This run uses the ASAP7 PDK with modified .lib files. The gates' delay, capacitance and power values were changed, so the results differ from those of the original ASAP7. The other PDK files (.lef, .gds, wire RC) are unchanged.

File: config.mk
export PLATFORM = asap7
export DESIGN_NAME = uart_rx_engine
export DESIGN_NICKNAME = d
export VERILOG_FILES = /design/src/rtl/uart_pkg.sv /design/src/rtl/uart_sync2.sv /design/src/rtl/uart_rx_engine.sv
export SDC_FILE = /design/constraint.sdc
export NUM_CORES = 1
export LEC_CHECK = 0
export BUFFER_PORTS_ARGS = -buffer_cell BUFx3_ASAP7_75t_R
export CAP_MARGIN = 20
export CORE_UTILIZATION = 35
export CORNER = WC
export CTS_CLUSTER_DIAMETER = 20
export DETAILED_ROUTE_END_ITERATION = 7
export GPL_TIMING_DRIVEN = 0
export SKIP_LAST_GASP = 1
export SLEW_MARGIN = 5
export SYNTH_ARGS = -nofsm -noshare
export SYNTH_HDL_FRONTEND = slang
export SYNTH_SLANG_ARGS = --single-unit
export WC_NLDM_LIB_FILES = /design/modified/asap7sc7p5t_AO_RVT_SS_nldm_211120.lib /design/modified/asap7sc7p5t_INVBUF_RVT_SS_nldm_220122.lib /design/modified/asap7sc7p5t_OA_RVT_SS_nldm_211120.lib /design/modified/asap7sc7p5t_SIMPLE_RVT_SS_nldm_211120.lib /design/modified/asap7sc7p5t_SEQ_RVT_SS_nldm_220123.lib
File: constraint.sdc
# times in ps, capacitances in fF
create_clock -name CLOCK -period 500 [get_ports CLOCK]
set_input_delay 25 -clock CLOCK [delete_from_list [all_inputs] [get_ports CLOCK]]
set_output_delay 25 -clock CLOCK [all_outputs]
set_load 5 [all_outputs]
File: src/rtl/uart_pkg.sv
// Shared UART definitions: receive FSM encoding, frame defaults and baud constants
// used by BaudSync, the transmitter and the receiver.
package uart_pkg;

    localparam int DEF_DATA_BITS  = 8;
    localparam int DEF_OVERSAMPLE = 16;

    localparam int CLOCK_HZ      = 100_000_000;
    localparam int BAUD_RATE     = 115_200;
    localparam int BAUD_TICK_DIV = CLOCK_HZ / (BAUD_RATE * DEF_OVERSAMPLE);

    typedef enum logic [2:0] {
        S_IDLE      = 3'd0,
        S_START     = 3'd1,
        S_DATA      = 3'd2,
        S_STOP      = 3'd3,
        S_WAIT_HIGH = 3'd4
    } rx_state_t;

endpackage

File: src/rtl/uart_sync2.sv
// Two-flop synchroniser for an asynchronous input, reset to RST_VAL.
// Latency 2 CLOCK cycles; no flow control.
module uart_sync2 #(
    parameter logic RST_VAL = 1'b1
) (
    input  logic CLOCK,
    input  logic RESET,
    input  logic d,
    output logic q
);

    logic meta;

    always_ff @(posedge CLOCK or posedge RESET) begin
        if (RESET) begin
            meta <= RST_VAL;
            q    <= RST_VAL;
        end else begin
            meta <= d;
            q    <= meta;
        end
    end

endmodule

File: src/rtl/uart_rx_engine.sv
// Oversampling UART receiver: start qualify, mid-bit sampling, stop check.
// RXComplete/FRAME_ERR pulse 1 CLOCK after the mid-stop TICK; no backpressure, strobes are fire-and-forget.
module uart_rx_engine
    import uart_pkg::*;
#(
    parameter int DATA_BITS  = DEF_DATA_BITS,
    parameter int OVERSAMPLE = DEF_OVERSAMPLE,
    parameter int CNT_W      = 4
) (
    input  logic                 CLOCK,
    input  logic                 RESET,
    input  logic                 TICK,
    input  logic                 RX,
    output logic [DATA_BITS-1:0] DATA,
    output logic                 RXComplete,
    output logic                 FRAME_ERR,
    output logic                 BUSY
);

    localparam int IDX_W = (DATA_BITS > 1) ? $clog2(DATA_BITS) : 1;
    localparam logic [CNT_W-1:0] HALF_M1  = CNT_W'(OVERSAMPLE / 2 - 1);
    localparam logic [CNT_W-1:0] FULL_M1  = CNT_W'(OVERSAMPLE - 1);
    localparam logic [IDX_W-1:0] LAST_IDX = IDX_W'(DATA_BITS - 1);

    rx_state_t            state, state_n;
    logic [CNT_W-1:0]     cnt, cnt_n;
    logic [IDX_W-1:0]     idx, idx_n;
    logic [DATA_BITS-1:0] shreg, shreg_n;
    logic [DATA_BITS-1:0] data_n;
    logic                 rxc_n, ferr_n;
    logic                 rx_s;

    uart_sync2 #(.RST_VAL(1'b1)) u_sync (
        .CLOCK (CLOCK),
        .RESET (RESET),
        .d     (RX),
        .q     (rx_s)
    );

    always_ff @(posedge CLOCK or posedge RESET) begin
        if (RESET) begin
            state      <= S_IDLE;
            cnt        <= '0;
            idx        <= '0;
            shreg      <= '0;
            DATA       <= '0;
            RXComplete <= 1'b0;
            FRAME_ERR  <= 1'b0;
        end else begin
            state      <= state_n;
            cnt        <= cnt_n;
            idx        <= idx_n;
            shreg      <= shreg_n;
            DATA       <= data_n;
            RXComplete <= rxc_n;
            FRAME_ERR  <= ferr_n;
        end
    end

    // Strobes default low every cycle so they stay one CLOCK wide even when TICK is sparse.
    always_comb begin
        state_n = state;
        cnt_n   = cnt;
        idx_n   = idx;
        shreg_n = shreg;
        data_n  = DATA;
        rxc_n   = 1'b0;
        ferr_n  = 1'b0;
        if (TICK) begin
            case (state)
                S_IDLE: begin
                    if (!rx_s) begin
                        state_n = S_START;
                        cnt_n   = '0;
                    end
                end
                S_START: begin
                    if (cnt == HALF_M1) begin
                        cnt_n   = '0;
                        idx_n   = '0;
                        state_n = rx_s ? S_IDLE : S_DATA;
                    end else begin
                        cnt_n = cnt + CNT_W'(1);
                    end
                end
                S_DATA: begin
                    if (cnt == FULL_M1) begin
                        cnt_n   = '0;
                        shreg_n = {rx_s, shreg[DATA_BITS-1:1]};
                        if (idx == LAST_IDX) begin
                            idx_n   = '0;
                            state_n = S_STOP;
                        end else begin
                            idx_n = idx + IDX_W'(1);
                        end
                    end else begin
                        cnt_n = cnt + CNT_W'(1);
                    end
                end
                S_STOP: begin
                    if (cnt == FULL_M1) begin
                        cnt_n = '0;
                        if (rx_s) begin
                            data_n  = shreg;
                            rxc_n   = 1'b1;
                            state_n = S_IDLE;
                        end else begin
                            ferr_n  = 1'b1;
                            state_n = S_WAIT_HIGH;
                        end
                    end else begin
                        cnt_n = cnt + CNT_W'(1);
                    end
                end
                S_WAIT_HIGH: begin
                    if (rx_s) state_n = S_IDLE;
                end
                default: state_n = S_IDLE;
            endcase
        end
    end

    assign BUSY = (state != S_IDLE);

endmodule

File: asap7_excerpts/config.mk
# From asap7/config.mk (excerpt)
# The design's config.mk overrides what is set with ?=.
export DONT_USE_CELLS          = *x1p*_ASAP7* *xp*_ASAP7*
export DONT_USE_CELLS          += SDF* ICG*
export MIN_ROUTING_LAYER       ?= M2
export MIN_CLK_ROUTING_LAYER   ?= M4
export MAX_ROUTING_LAYER       ?= M7
File: asap7_excerpts/tech.lef
# From asap7/lef/asap7_tech_1x_201209.lef (excerpt)
LAYER M2
  TYPE ROUTING ;
  DIRECTION HORIZONTAL ;
  WIDTH 0.018 ;
  PITCH 0.045 0.036 ;
END M2
LAYER M3
  TYPE ROUTING ;
  DIRECTION VERTICAL ;
  PITCH 0.036 ;
  WIDTH 0.018 ;
END M3
LAYER M4
  TYPE ROUTING ;
  DIRECTION HORIZONTAL ;
  PITCH 0.048 ;
  WIDTH 0.024 ;
END M4
LAYER M5
  TYPE ROUTING ;
  DIRECTION VERTICAL ;
  PITCH 0.048 ;
  WIDTH 0.024 ;
END M5
LAYER M6
  TYPE ROUTING ;
  DIRECTION HORIZONTAL ;
  PITCH 0.064 ;
  WIDTH 0.032 ;
END M6
LAYER M7
  TYPE ROUTING ;
  DIRECTION VERTICAL ;
  PITCH 0.064 ;
  WIDTH 0.032 ;
  TYPE ROUTING ;
  DIRECTION VERTICAL ;
END M7
# From asap7/lef/asap7sc7p5t_28_R_1x_220121a.lef (excerpt)
SITE asap7sc7p5t
  CLASS CORE ;
  SIZE 0.054 BY 0.270 ;
END asap7sc7p5t
File: asap7_excerpts/setRC.tcl
# From asap7/setRC.tcl (excerpt)
# kohm/um and fF/um, for estimates until the routed wires are extracted.
set_layer_rc -layer M2 -resistance 4.62311E-02 -capacitance 1.84542E-01
set_layer_rc -layer M3 -resistance 3.63251E-02 -capacitance 1.53955E-01
set_layer_rc -layer M4 -resistance 2.03083E-02 -capacitance 1.89434E-01
set_layer_rc -layer M5 -resistance 1.93005E-02 -capacitance 1.71593E-01
set_layer_rc -layer M6 -resistance 1.18619E-02 -capacitance 1.76146E-01
set_layer_rc -layer M7 -resistance 1.25311E-02 -capacitance 1.47030E-01
set_wire_rc -signal -resistance 3.23151E-02 -capacitance 1.73323E-01
set_wire_rc -clock -resistance 5.13971E-02 -capacitance 1.44549E-01
File: asap7_excerpts/modified/cells.lib
/* modified .lib: these are not the original PDK's values */
/* An excerpt, not the whole library; the values are the modified ones that the flow read. It holds,
   for a selection of cell families, the type with the most total area after synthesis (run 1). It
   also covers part of the worst setup path after layout (run 1). Delay tables are given for some
   arcs of that path, cut to the rows and columns near its slews and loads. Where several tables fit
   an arc's edges, the slowest sets its delay; tables that set no delay on this path are left out.
   The other tables are samples, cut to their first index points. Units and nominal conditions, the
   same in each file, are given once. Everything else is left out. */
/* /design/modified/asap7sc7p5t_AO_RVT_SS_nldm_211120.lib (modified) */
library (asap7sc7p5t_AO_RVT_SS_nldm_211120) {
  delay_model : table_lookup;
  capacitive_load_unit (1,ff);
  leakage_power_unit : "1pW";
  time_unit : "1ps";
  voltage_unit : "1V";
  nom_voltage : 0.63;
  lu_table_template (delay_template_7x7_x1) {
    variable_1 : input_net_transition;
    variable_2 : total_output_net_capacitance;
  }
  cell (AOI21x1_ASAP7_75t_R) {
    area : 0.11664;
    leakage_power () {
      value : 1465.1;
    }
    pin (Y) {
      direction : output;
      function : "(!A1 * !B) + (!A2 * !B)";
      max_capacitance : 23.04;
      timing () {
        related_pin : "A1";
        timing_sense : negative_unate;
        timing_type : combinational;
        cell_rise (delay_template_7x7_x1) {
          index_1 ("5, 10");
          index_2 ("0.36, 0.72, 1.44");
          values ( \
            "9.99693, 12.0372, 15.9657", \
            "10.9837, 13.0389, 17.0242" \
          );
        }
      }
    }
    pin (A1) {
      direction : input;
      capacitance : 1.03974;
      rise_capacitance : 1.03102;
      fall_capacitance : 1.03974;
    }
    pin (A2) {
      direction : input;
      capacitance : 0.894206;
      rise_capacitance : 0.894206;
      fall_capacitance : 0.891934;
    }
    pin (B) {
      direction : input;
      capacitance : 1.07701;
      rise_capacitance : 1.07701;
      fall_capacitance : 1.07488;
    }
  }
}
/* /design/modified/asap7sc7p5t_INVBUF_RVT_SS_nldm_220122.lib (modified) */
library (asap7sc7p5t_INVBUF_RVT_SS_nldm_211120) {
  lu_table_template (delay_template_7x7_x1) {
    variable_1 : input_net_transition;
    variable_2 : total_output_net_capacitance;
  }
  cell (BUFx6f_ASAP7_75t_R) {
    area : 0.1458;
    leakage_power () {
      value : 2376.24;
    }
    pin (Y) {
      direction : output;
      function : "A";
      max_capacitance : 184.32;
      timing () {
        related_pin : "A";
        timing_sense : positive_unate;
        timing_type : combinational;
        cell_rise (delay_template_7x7_x1) {
          index_1 ("5, 10, 20");
          index_2 ("2.88, 5.76");
          values ( \
            "17.8641, 21.1595", \
            "19.5188, 22.8703", \
            "22.6986, 25.9665" \
          );
        }
      }
    }
    pin (A) {
      direction : input;
      capacitance : 0.8842;
      rise_capacitance : 0.8842;
      fall_capacitance : 0.883236;
    }
  }
  cell (INVx1_ASAP7_75t_R) {
    area : 0.04374;
    leakage_power () {
      value : 424.295;
    }
    pin (Y) {
      direction : output;
      function : "!A";
      max_capacitance : 46.08;
      timing () {
        related_pin : "A";
        timing_sense : negative_unate;
        timing_type : combinational;
        cell_rise (delay_template_7x7_x1) {
          index_1 ("5, 10");
          index_2 ("0.72, 1.44");
          values ( \
            "8.74371, 12.8685", \
            "10.3008, 14.4541" \
          );
        }
      }
    }
    pin (A) {
      direction : input;
      capacitance : 0.515102;
      rise_capacitance : 0.515102;
      fall_capacitance : 0.51452;
    }
  }
}
/* /design/modified/asap7sc7p5t_OA_RVT_SS_nldm_211120.lib (modified) */
library (asap7sc7p5t_OA_RVT_SS_nldm_211120) {
  lu_table_template (delay_template_7x7_x1) {
    variable_1 : input_net_transition;
    variable_2 : total_output_net_capacitance;
  }
  power_lut_template (power_template_7x7_x1) {
    variable_1 : input_transition_time;
    variable_2 : total_output_net_capacitance;
  }
  cell (OA21x2_ASAP7_75t_R) {
    area : 0.10206;
    leakage_power () {
      value : 2196.2;
    }
    pin (Y) {
      direction : output;
      function : "(A1 * B) + (A2 * B)";
      max_capacitance : 92.16;
      internal_power () {
        related_pin : "B";
        when : "(!A1 * A2)";
        rise_power (power_template_7x7_x1) {
          index_1 ("5, 10");
          index_2 ("1.44, 2.88");
          values ( \
            "0.151419, 0.158071", \
            "0.149301, 0.155718" \
          );
        }
      }
    }
    pin (A1) {
      direction : input;
      capacitance : 0.605346;
      rise_capacitance : 0.599831;
      fall_capacitance : 0.605346;
    }
    pin (A2) {
      direction : input;
      capacitance : 0.64065;
      rise_capacitance : 0.64065;
      fall_capacitance : 0.639731;
    }
    pin (B) {
      direction : input;
      capacitance : 0.627297;
      rise_capacitance : 0.627297;
      fall_capacitance : 0.620145;
    }
  }
  cell (OAI21x1_ASAP7_75t_R) {
    area : 0.11664;
    pin (Y) {
      direction : output;
      function : "(!A1 * !A2) + (!B)";
      max_capacitance : 46.08;
      timing () {
        related_pin : "B";
        timing_sense : negative_unate;
        timing_type : combinational;
        when : "(!A1 * A2)";
        cell_rise (delay_template_7x7_x1) {
          index_1 ("40, 80");
          index_2 ("0.72, 1.44, 2.88");
          values ( \
            "18.8876, 23.4112, 30.4137", \
            "24.5548, 30.9635, 40.9252" \
          );
        }
      }
    }
    pin (A1) {
      direction : input;
      capacitance : 1.21332;
      rise_capacitance : 1.21332;
      fall_capacitance : 1.20181;
    }
    pin (A2) {
      direction : input;
      capacitance : 1.03175;
      rise_capacitance : 1.03175;
      fall_capacitance : 1.02955;
    }
    pin (B) {
      direction : input;
      capacitance : 1.37772;
      rise_capacitance : 1.37664;
      fall_capacitance : 1.37772;
    }
  }
}
/* /design/modified/asap7sc7p5t_SIMPLE_RVT_SS_nldm_211120.lib (modified) */
library (asap7sc7p5t_SIMPLE_RVT_SS_nldm_211120) {
  lu_table_template (delay_template_7x7_x1) {
    variable_1 : input_net_transition;
    variable_2 : total_output_net_capacitance;
  }
  power_lut_template (power_template_7x7_x1) {
    variable_1 : input_transition_time;
    variable_2 : total_output_net_capacitance;
  }
  cell (AND2x2_ASAP7_75t_R) {
    area : 0.08748;
    leakage_power () {
      value : 1558.34;
    }
    pin (Y) {
      direction : output;
      function : "(A * B)";
      max_capacitance : 92.16;
    }
    pin (A) {
      direction : input;
      capacitance : 0.402746;
      rise_capacitance : 0.402746;
      fall_capacitance : 0.393439;
    }
    pin (B) {
      direction : input;
      capacitance : 0.441349;
      rise_capacitance : 0.440899;
      fall_capacitance : 0.441349;
    }
  }
  cell (AND3x1_ASAP7_75t_R) {
    area : 0.08748;
    pin (Y) {
      direction : output;
      function : "(A * B * C)";
      max_capacitance : 46.08;
      timing () {
        related_pin : "C";
        timing_sense : positive_unate;
        timing_type : combinational;
        cell_fall (delay_template_7x7_x1) {
          index_1 ("10, 20, 40");
          index_2 ("0.72, 1.44");
          values ( \
            "25.5896, 29.944", \
            "29.4868, 33.8348", \
            "36.4724, 40.8535" \
          );
        }
      }
    }
    pin (A) {
      direction : input;
      capacitance : 0.493801;
      rise_capacitance : 0.492341;
      fall_capacitance : 0.493801;
    }
    pin (B) {
      direction : input;
      capacitance : 0.46002;
      rise_capacitance : 0.46002;
      fall_capacitance : 0.451786;
    }
    pin (C) {
      direction : input;
      capacitance : 0.459309;
      rise_capacitance : 0.459309;
      fall_capacitance : 0.449483;
    }
  }
  cell (NAND2x1_ASAP7_75t_R) {
    area : 0.08748;
    leakage_power () {
      value : 754.726;
    }
    pin (Y) {
      direction : output;
      function : "(!A) + (!B)";
      max_capacitance : 46.08;
      timing () {
        related_pin : "A";
        timing_sense : negative_unate;
        timing_type : combinational;
        cell_rise (delay_template_7x7_x1) {
          index_1 ("5, 10");
          index_2 ("0.72, 1.44, 2.88");
          values ( \
            "15.0962, 19.883, 29.2549", \
            "16.7544, 21.5823, 30.9931" \
          );
        }
      }
      internal_power () {
        related_pin : "B";
        rise_power (power_template_7x7_x1) {
          index_1 ("5, 10");
          index_2 ("0.72, 1.44");
          values ( \
            "0.140899, 0.145306", \
            "0.135112, 0.14063" \
          );
        }
      }
    }
    pin (A) {
      direction : input;
      capacitance : 1.02664;
      rise_capacitance : 1.02664;
      fall_capacitance : 0.990586;
    }
    pin (B) {
      direction : input;
      capacitance : 1.02613;
      rise_capacitance : 1.02603;
      fall_capacitance : 1.02613;
    }
  }
  cell (NOR2x1_ASAP7_75t_R) {
    area : 0.08748;
    leakage_power () {
      value : 838.569;
    }
    pin (Y) {
      direction : output;
      function : "(!A * !B)";
      max_capacitance : 46.08;
      timing () {
        related_pin : "A";
        timing_sense : negative_unate;
        timing_type : combinational;
        cell_rise (delay_template_7x7_x1) {
          index_1 ("5, 10");
          index_2 ("0.72, 1.44, 2.88");
          values ( \
            "13.6658, 18.2229, 27.2376", \
            "15.2653, 19.8562, 28.9079" \
          );
        }
      }
    }
    pin (A) {
      direction : input;
      capacitance : 0.977813;
      rise_capacitance : 0.949616;
      fall_capacitance : 0.977813;
    }
    pin (B) {
      direction : input;
      capacitance : 0.99388;
      rise_capacitance : 0.99388;
      fall_capacitance : 0.992088;
    }
  }
  cell (OR3x1_ASAP7_75t_R) {
    area : 0.08748;
    leakage_power () {
      value : 552.8;
    }
    pin (Y) {
      direction : output;
      function : "(A) + (B) + (C)";
      max_capacitance : 46.08;
    }
    pin (A) {
      direction : input;
      capacitance : 0.598605;
      rise_capacitance : 0.598605;
      fall_capacitance : 0.597799;
    }
    pin (B) {
      direction : input;
      capacitance : 0.556884;
      rise_capacitance : 0.549697;
      fall_capacitance : 0.556884;
    }
    pin (C) {
      direction : input;
      capacitance : 0.557452;
      rise_capacitance : 0.547714;
      fall_capacitance : 0.557452;
    }
  }
  cell (OR4x1_ASAP7_75t_R) {
    area : 0.10206;
    pin (Y) {
      direction : output;
      function : "(A) + (B) + (C) + (D)";
      max_capacitance : 46.08;
      timing () {
        related_pin : "D";
        timing_sense : positive_unate;
        timing_type : combinational;
        cell_fall (delay_template_7x7_x1) {
          index_1 ("40, 80, 160");
          index_2 ("1.44, 2.88");
          values ( \
            "69.2171, 79.3043", \
            "74.7798, 84.9038", \
            "81.9544, 92.5313" \
          );
        }
      }
    }
    pin (A) {
      direction : input;
      capacitance : 0.603847;
      rise_capacitance : 0.603847;
      fall_capacitance : 0.600775;
    }
    pin (B) {
      direction : input;
      capacitance : 0.555769;
      rise_capacitance : 0.548794;
      fall_capacitance : 0.555769;
    }
    pin (C) {
      direction : input;
      capacitance : 0.55138;
      rise_capacitance : 0.542762;
      fall_capacitance : 0.55138;
    }
    pin (D) {
      direction : input;
      capacitance : 0.572191;
      rise_capacitance : 0.561667;
      fall_capacitance : 0.572191;
    }
  }
  cell (OR5x1_ASAP7_75t_R) {
    area : 0.11664;
    pin (Y) {
      direction : output;
      function : "(A) + (B) + (C) + (D) + (E)";
      max_capacitance : 46.08;
      timing () {
        related_pin : "C";
        timing_sense : positive_unate;
        timing_type : combinational;
        cell_fall (delay_template_7x7_x1) {
          index_1 ("10, 20");
          index_2 ("2.88, 5.76");
          values ( \
            "86.5638, 104.606", \
            "88.3659, 106.487" \
          );
        }
      }
    }
    pin (A) {
      direction : input;
      capacitance : 0.526533;
      rise_capacitance : 0.526533;
      fall_capacitance : 0.524264;
    }
    pin (B) {
      direction : input;
      capacitance : 0.473866;
      rise_capacitance : 0.467068;
      fall_capacitance : 0.473866;
    }
    pin (C) {
      direction : input;
      capacitance : 0.472181;
      rise_capacitance : 0.463333;
      fall_capacitance : 0.472181;
    }
    pin (D) {
      direction : input;
      capacitance : 0.473577;
      rise_capacitance : 0.463154;
      fall_capacitance : 0.473577;
    }
    pin (E) {
      direction : input;
      capacitance : 0.51412;
      rise_capacitance : 0.50262;
      fall_capacitance : 0.51412;
    }
  }
  cell (TIEHIx1_ASAP7_75t_R) {
    area : 0.04374;
    leakage_power () {
      value : 0.519119;
    }
    pin (H) {
      direction : output;
      function : "1";
    }
  }
  cell (XOR2x2_ASAP7_75t_R) {
    area : 0.16038;
    leakage_power () {
      value : 1711.6;
    }
    pin (Y) {
      direction : output;
      function : "(A * !B) + (!A * B)";
      max_capacitance : 92.16;
      timing () {
        related_pin : "A";
        timing_sense : positive_unate;
        timing_type : combinational;
        when : "!B";
        cell_rise (delay_template_7x7_x1) {
          index_1 ("5, 10");
          index_2 ("1.44, 2.88, 5.76");
          values ( \
            "22.0297, 26.1015, 33.1173", \
            "23.0011, 27.0642, 34.075" \
          );
        }
      }
    }
    pin (A) {
      direction : input;
      capacitance : 0.89809;
      rise_capacitance : 0.830517;
      fall_capacitance : 0.89809;
    }
    pin (B) {
      direction : input;
      capacitance : 0.955225;
      rise_capacitance : 0.955225;
      fall_capacitance : 0.946741;
    }
  }
}
/* /design/modified/asap7sc7p5t_SEQ_RVT_SS_nldm_220123.lib (modified) */
library (asap7sc7p5t_SEQ_RVT_SS_nldm_220123) {
  lu_table_template (delay_template_7x7) {
    variable_1 : input_net_transition;
    variable_2 : total_output_net_capacitance;
  }
  power_lut_template (passive_power_template_7x1) {
    variable_1 : input_transition_time;
  }
  cell (DFFASRHQNx1_ASAP7_75t_R) {
    area : 0.37908;
    leakage_power () {
      value : 2682.94;
    }
    pin (QN) {
      direction : output;
      function : "IQN";
      max_capacitance : 46.08;
      timing () {
        related_pin : "CLK";
        timing_sense : non_unate;
        timing_type : rising_edge;
        cell_fall (delay_template_7x7) {
          index_1 ("20, 40, 80");
          index_2 ("1.44, 2.88, 5.76");
          values ( \
            "79.0407, 90.8294, 107.882", \
            "84.7712, 96.568, 113.609", \
            "93.9444, 105.742, 122.8" \
          );
        }
      }
    }
    pin (CLK) {
      direction : input;
      capacitance : 0.438322;
      rise_capacitance : 0.438322;
      fall_capacitance : 0.43773;
      internal_power () {
        when : "(!D * !RESETN * !SETN * !QN)";
        rise_power (passive_power_template_7x1) {
          index_1 ("5, 10, 20");
          values ( \
            "0.184673, 0.183306, 0.181139" \
          );
        }
      }
    }
    pin (D) {
      direction : input;
      capacitance : 0.533089;
      rise_capacitance : 0.533089;
      fall_capacitance : 0.52691;
    }
    pin (RESETN) {
      direction : input;
      capacitance : 0.711065;
      rise_capacitance : 0.711065;
      fall_capacitance : 0.708077;
    }
    pin (SETN) {
      direction : input;
      capacitance : 1.03667;
      rise_capacitance : 1.03667;
      fall_capacitance : 1.03616;
    }
    ff (IQN,IQNN) {
      clear : "!SETN";
      clocked_on : "CLK";
      next_state : "!D";
      preset : "!RESETN";
    }
  }
}
(results with the modified .lib)
# The excerpt's cells in the synthesized netlist (run 1)

Instances and area:

| cell type                     | count | area (µm²) |
|---|---|---|
| DFFASRHQNx1                   | 30    | 11.372 |
| OA21x2                        | 15    | 1.531 |
| NAND2x1                       | 16    | 1.400 |
| AND2x2                        | 12    | 1.050 |
| INVx1                         | 22    | 0.962 |
| AOI21x1                       | 8     | 0.933 |
| OR3x1                         | 5     | 0.437 |
| AND3x1                        | 4     | 0.350 |
| OAI21x1                       | 3     | 0.350 |
| BUFx6f                        | 2     | 0.292 |
| NOR2x1                        | 3     | 0.262 |
| OR5x1                         | 2     | 0.233 |
| OR4x1                         | 2     | 0.204 |
| XOR2x2                        | 1     | 0.160 |
| TIEHIx1                       | 1     | 0.044 |
| types not in the excerpt (10) | 26    | 2.522 |
| all cells                     | 152   | 22.103 |

# Cell delays on the worst setup path of the routed design (run 1)

Loads are pin plus wire capacitance. Wire resistance can move a delay away from a plain table lookup.

Kind: reg2reg
Launch clock arrival: 61.1 ps

Arc by arc:

| cell type   | arc       | edges        | input wire delay (ps) | slew at the input (ps) | load (fF) | cell delay (ps) |
|---|---|---|---|---|---|---|
| DFFASRHQNx1 | CLK -> QN | rise -> fall | 0.0                   | 37.3                   | 4.41      | 104.6 |
| OR4x1       | D -> Y    | fall -> fall | 0.5                   | 64.7                   | 1.80      | 75.1 |
| AND3x1      | C -> Y    | fall -> fall | 0.2                   | 34.9                   | 0.55      | 33.6 |
| OR5x1       | C -> Y    | fall -> fall | 0.0                   | 12.7                   | 3.71      | 92.1 |
| OR4x1       | D -> Y    | fall -> fall | 0.4                   | 58.8                   | 2.54      | 79.5 |
| OAI21x1     | B -> Y    | fall -> rise | 0.1                   | 42.0                   | 0.57      | 18.2 |

Arrival: 465.6 ps
Required time: 538.0 ps
Setup slack: 72.4 ps

(results with the modified .lib)
==> impl_metrics.toml, run 1 <==
[floorplan]
start_util = 0.358
ioPinCount = 15
die_x_um = 9.95
num_rows = 29
core_um2 = 61.7
die_h_um = 9.95
dieArea_um2 = 98.9

[placed_design]
placed_cell_area_um2 = 26.6
routabilityCongestion = 0.509
dp.final_hpwl_um = 247
port_buffers = 14

[synthesis]
synthCells = 152
synth.avg_cell_area_um2 = 0.145
yosys.area.top_type = "DFFASRHQNx1"
yosysSeqAreaShare = 0.515
ys.flop_type = "DFFASRHQNx1"
synth_warnings = 1
synth-async-reset-ratio = 1.00
yosys-top-cells-count = "DFFASRHQNx1 (30), INVx1 (22), NAND2x1 (16)"
ys_ff_latch = 30
yosysMostFrequentCell = "DFFASRHQNx1"
yosysTopAreaCellShare = 0.515
synth_area_um2 = 22.1
ys_top_cells_by_area = "DFFASRHQNx1 (51%), OA21x2 (6.9%), NAND2x1 (6.3%), AND2x2 (4.7%), INVx1 (4.4%)"
ys_types = 25

[clock_network]
clockBufferDepth = 2
cts.sinks = 30
clock_latency_ps = 62
post-cts-setup-buffer-count = 0
path_clk_slew_ps = 39
ctsRootBufferMaster = "BUFx2"
cts_buffers = 5
cts_repair_resize_count = 0
cts_tree = "built"
cts_max_level = 2

[timing]
min_period_ps = 428
fin_setup_tns_ps = 0
tightest_slew_ps = 94.9
fmax_mhz = 2340
maxSlewViolCount = 0
finalCritPeriodShare = 0.855
setup_viol = 0
relSlewSlack = 0.703
finalHoldViolCount = 0
skew_ps = 5.43
rsz0062_at_grt = "no"

[setup_path]
critPathBufInv = 0
path_max_fanout = 6
path_cells = "OR4x1, AND3x1, OR5x1, OR4x1, OAI21x1"
crit_path_frequent_cell = "OR4x1"
cpLargestDelayFamily = "simple AND/OR/NAND/NOR gates"
startpoint_type = "flop"
critPathSlowestCell = "DFFASRHQNx1"
crit_type = "flop to flop"
end_kind = "flop"
crit_cells = 5
critPathArrivalTime_ps = 466
slowest_delay_ps = 105
r2r_cells = 5
critPathRequiredTime_ps = 538

[route]
drt_pass1_iterations = 2
wire_per_inst_um = 1.26
wl_um = 337
drtIter0Drc = 43
ant_nets = 0
drcViolationCount = 0
vias = 1419
vias_per_cell = 5.31

[power_and_ir_drop]
irDropWorstVdd_uv = 1000
powerDensity_mw_per_mm2 = 5680
p_leak_nw = 184

[cells_and_area]
area_growth_syn_to_layout_pct = 25.3
final_cell_area_um2 = 27.7
diodes = 0
fill_cells = 336
layout-drive-gt1-share = 0.330
nets = 212

[worst_hold_path]
hold_path.class = "input pin to async pin"

[global_route]
grt_overflow = 0
grt_pass1_vias = 1387
grt_usage = 0.0474
grt_pass1_wl_um = 598
grt_start_max_net_pins = 21

[run]
cap_violations = 0

[status]
status = "completed"
-- cells in the final DEF (no fill, tap or decap) --
| cell type | count |
|---|---|
| INVx3 | 1 |
| XOR2x2 | 1 |
| AND3x1 | 4 |
| DFFASRHQNx1 | 30 |
| OR5x1 | 2 |
| OA21x2 | 15 |
| AOI211x1 | 1 |
| AND5x1 | 1 |
| OR4x1 | 2 |
| OR3x1 | 5 |
| INVx2 | 2 |
| AND4x1 | 4 |
| AO21x1 | 9 |
| BUFx2 | 12 |
| AND2x2 | 12 |
| OR2x2 | 3 |
| OAI21x1 | 3 |
| NOR3x1 | 1 |
| TIEHIx1 | 30 |
| BUFx16f | 1 |
| NAND2x1 | 16 |
| BUFx3 | 16 |
| NOR2x1 | 3 |
| AOI21x1 | 8 |
| BUFx4f | 2 |
| BUFx6f | 3 |
| INVx1 | 21 |
| BUFx5 | 1 |
-- cells by family (layout without fill, tap and decap cells) --
| logic type | Yosys count | after routing | share of synthesized area |
|---|---|---|---|
| AOI/OAI and AO/OA | 36 | 36 | 0.171 |
| other | 1 | 30 | 0.00198 |
| DFF | 30 | 30 | 0.515 |
| xor gates and xnor gates | 1 | 1 | 0.00726 |
| and+or+nand+nor | 53 | 53 | 0.221 |
| buffers and inverters | 31 | 59 | 0.0844 |
-- worst reg2reg max path, delay by kind of cell, from the launching register on --
family | cells | stage delay (ps)
simple gates | 4 | 281
flops | 1 | 105
compound gates | 1 | 18
-- report_power, final --
group | leakage, nW | switching, mW | internal (mW)
Combinational | 131 | 0.0373 | 0.0317
Sequential | 48.4 | 0.00730 | 0.0469
Clock | 4.70 | 0.0185 | 0.0155
Total | 184 | 0.0631 | 0.0941
-- per-stage QoR --
stage | utilization | power (mW) | setup WS, ps | cells | hold WS, ps
after CTS | 0.449 | 0.158 | 72.4 | 267 | 15.9
final | 0.449 | 0.157 | 72.4 | 267 | 16.6
after global placement | 0.426 | 0.123 | 77.8 | 253 | 29.5
after floorplan | - | 0.114 | 94.4 | 181 | 9.35
after detailed placement | 0.431 | 0.124 | 77.6 | 254 | 29.5
after global routing | 0.449 | 0.165 | 62.1 | 267 | 13.4
-- layout make-up --
class                      count  area [um^2]  area share
sequential                    30         11.4       0.411
multi-input combinational     90         8.82       0.319
timing repair buffer          20         1.91      0.0690
tap                           58         1.69      0.0611
tie                           30         1.31      0.0474
inverter                      23         1.04      0.0374
buffer                         8        0.846      0.0305
clock buffer                   7        0.627      0.0226
clock inverter                 1       0.0729     0.00263
-- metal layers --
layer / track usage / up-vias / wire [um]
M1: - / 573 / -
M2: 0.109 / 787 / 146
M3: 0.0873 / 44 / 164
M4: 0.0153 / 15 / 14
M5: 0.0224 / 0 / 12
M6: 0 / 0 / 0
M7: 0 / - / 0
-- worst paths after layout --
| kind | from | end | slack (ps) |
|---|---|---|---|
| worst max-delay path | cnt[3] | state[2] | 72 |
| worst min-delay path | RESET | idx[0] | 17 |
| worst max register to register | cnt[3] | state[2] | 72 |
| worst min register to register | u_sync.meta | u_sync.q | 55 |
| max in group asynchronous | RESET | shreg[5] | 406 |
| min in group CLOCK | RX | u_sync.meta | 24 |
-- state kept, by name, summed over array words and instances, names as in the netlist --
name / flops
DATA: 8
FRAME_ERR: 1
RXComplete: 1
cnt: 4
idx: 3
shreg: 8
state: 3
u_sync.meta: 1
u_sync.q: 1
-- timing repair --
item / CTS / global route
setup endpoints to repair: 0 / 0
endpoints found under the hold margin: 11 / 0
hold buffers: 5 / 0
Power figures use the tool's default switching activity.
==> run 2, diff against run 1 <==
==> constraint.sdc (replaced) <==
# times in ps, capacitances in fF
create_clock -name CLOCK -period 500 [get_ports CLOCK]
set_input_delay 50 -clock CLOCK [delete_from_list [all_inputs] [get_ports CLOCK]]
set_output_delay 50 -clock CLOCK [all_outputs]
set_load 5 [all_outputs]
(results with the modified .lib)
==> run 2 against run 1 <==
Effect of this change: flip-flop and latch count did not move; sequential power barely moved; clock skew fell by 0.28 ps; cell count fell by 0.75%; non-clock buffer count fell by 2; via count fell by 3.2%; sequential share of layout area rose by 0.22 points; clock-buffer cell count did not move; power fell by 0.20%.
==> impl_metrics.toml, run 2 (synthesis gave the netlist of run 1 again) <==
[status]
status = "completed"

[floorplan]
core_um2 = 61.7
ioPinCount = 15
die_h_um = 9.95
start_util = 0.358
die_x_um = 9.95
num_rows = 29
dieArea_um2 = 98.9

[timing]
relSlewSlack = 0.701
tightest_slew_ps = 95.6
fmax_mhz = 2340
finalCritPeriodShare = 0.854
finalHoldViolCount = 0
maxSlewViolCount = 0
setup_ws_ps = 72.8
min_period_ps = 427
skew_ps = 5.15
setup_viol = 0
fin_setup_tns_ps = 0
rsz0062_at_grt = "no"

[setup_path]
critPathArrivalTime_ps = 465
path_cells = "OR4x1, AND3x1, OR5x1, OR4x1, OAI21x1"
crit_type = "flop to flop"
startpoint_type = "flop"
path_max_fanout = 6
critPathRequiredTime_ps = 538
crit_path_frequent_cell = "OR4x1"
regToRegSetupSlack_ps = 73
slowest_delay_ps = 104
critPathSlowestCell = "DFFASRHQNx1"
end_kind = "flop"
cpLargestDelayFamily = "simple AND/OR/NAND/NOR gates"
critPathBufInv = 0

[global_route]
grt_pass1_wl_um = 594
grt_start_max_net_pins = 21
grt_pass1_vias = 1360
grt_usage = 0.0472
grt_overflow = 0

[cells_and_area]
largestRegisters = "DATA (8), shreg (8), cnt (4)"
layout-drive-gt1-share = 0.324
final_cell_area_um2 = 27.5
area_growth_syn_to_layout_pct = 24.6
final_cell_mix = "DFFASRHQNx1 (30), TIEHIx1 (30), INVx1 (21), NAND2x1 (16), BUFx3 (16)"
diodes = 0
nets = 210

[clock_network]
cts_tree = "built"
path_clk_slew_ps = 39
clockBufferDepth = 2
cts_max_level = 2
cts_buffers = 5
ctsRootBufferMaster = "BUFx2"
cts.sinks = 30
clock_latency_ps = 62
post-cts-setup-buffer-count = 0

[placed_design]
port_buffers = 14
placed_cell_area_um2 = 26.6
place_ws_ps = 77.6
dp.final_hpwl_um = 247
routabilityCongestion = 0.509

[route]
vias = 1374
ant_nets = 0
routed.top_layer = "M5"
wl_m3_um = 160
route.m4.wl_um = 15
drt_pass1_iterations = 3
vias_per_cell = 5.18
m2_length_um = 142
drcViolationCount = 0
drtIter0Drc = 43
wire_per_inst_um = 1.25
wl_um = 331

[run]
cap_violations = 0

[power_and_ir_drop]
p_leak_nw = 183
powerDensity_mw_per_mm2 = 5700
irDropWorstVdd_uv = 1010

[worst_hold_path]
hold_path.class = "input pin to async pin"
-- run 2: cell types whose count changed in the layout (fill, tap and decap cells not counted), sizes merged --
| cell | previous run | this run |
|---|---|---|
| BUF | 35 | 33 |
-- run 2: layout make-up --
class | count | area (um^2)
plain buffers | 8 | 0.846
clock buffers | 7 | 0.627
clock inverters | 1 | 0.0729
fillers | 334 | 34.2
inverters | 23 | 1.04
multi-input cells | 90 | 8.82
flip-flops and latches | 30 | 11.4
well taps | 58 | 1.69
tie cells | 30 | 1.31
repair buffers | 18 | 1.76
-- run 2: final timing paths --
check,depth (start not counted),to,start
worst min-delay path,3,idx[0],RESET
worst min register to register,1,u_sync.q,u_sync.meta
worst max-delay path,5,state[2],cnt[3]
min in group CLOCK,3,u_sync.meta,RX
max in group asynchronous,4,shreg[5],RESET
worst max register to register,5,state[2],cnt[3]
-- run 2: stage by stage --
stage               total power [mW]  cells  hold slack, ps  utilization
global route                   0.165    265            15.0        0.446
detailed placement             0.124    254            54.5        0.431
floorplan                      0.114    181            34.3            -
CTS                            0.158    264            2.15        0.445
finish                         0.157    265            19.2        0.446
global placement               0.123    253            54.5        0.426
-- run 2: report_power, final --
part           switching (mW)  internal (mW)  total [mW]
Clock                  0.0187         0.0155      0.0342
Sequential            0.00721         0.0469      0.0541
Combinational          0.0371         0.0316      0.0688
-- run 2: repair_timing --
item,in CTS,in global routing
hold buffers,2,1
hold endpoints to repair,9,1
gates resized for setup,0,0
-- run 2: routing by layer --
metal,GRT usage,vias up
M1,-,569
M2,0.108,754
M3,0.0860,37
M4,0.0165,14
M5,0.0224,0
M6,0,0
M7,0,-
-- run 2: worst min-delay path, cell delays in order --
cell and delay (ps):
BUFx2 20, BUFx3 21, INVx2 30
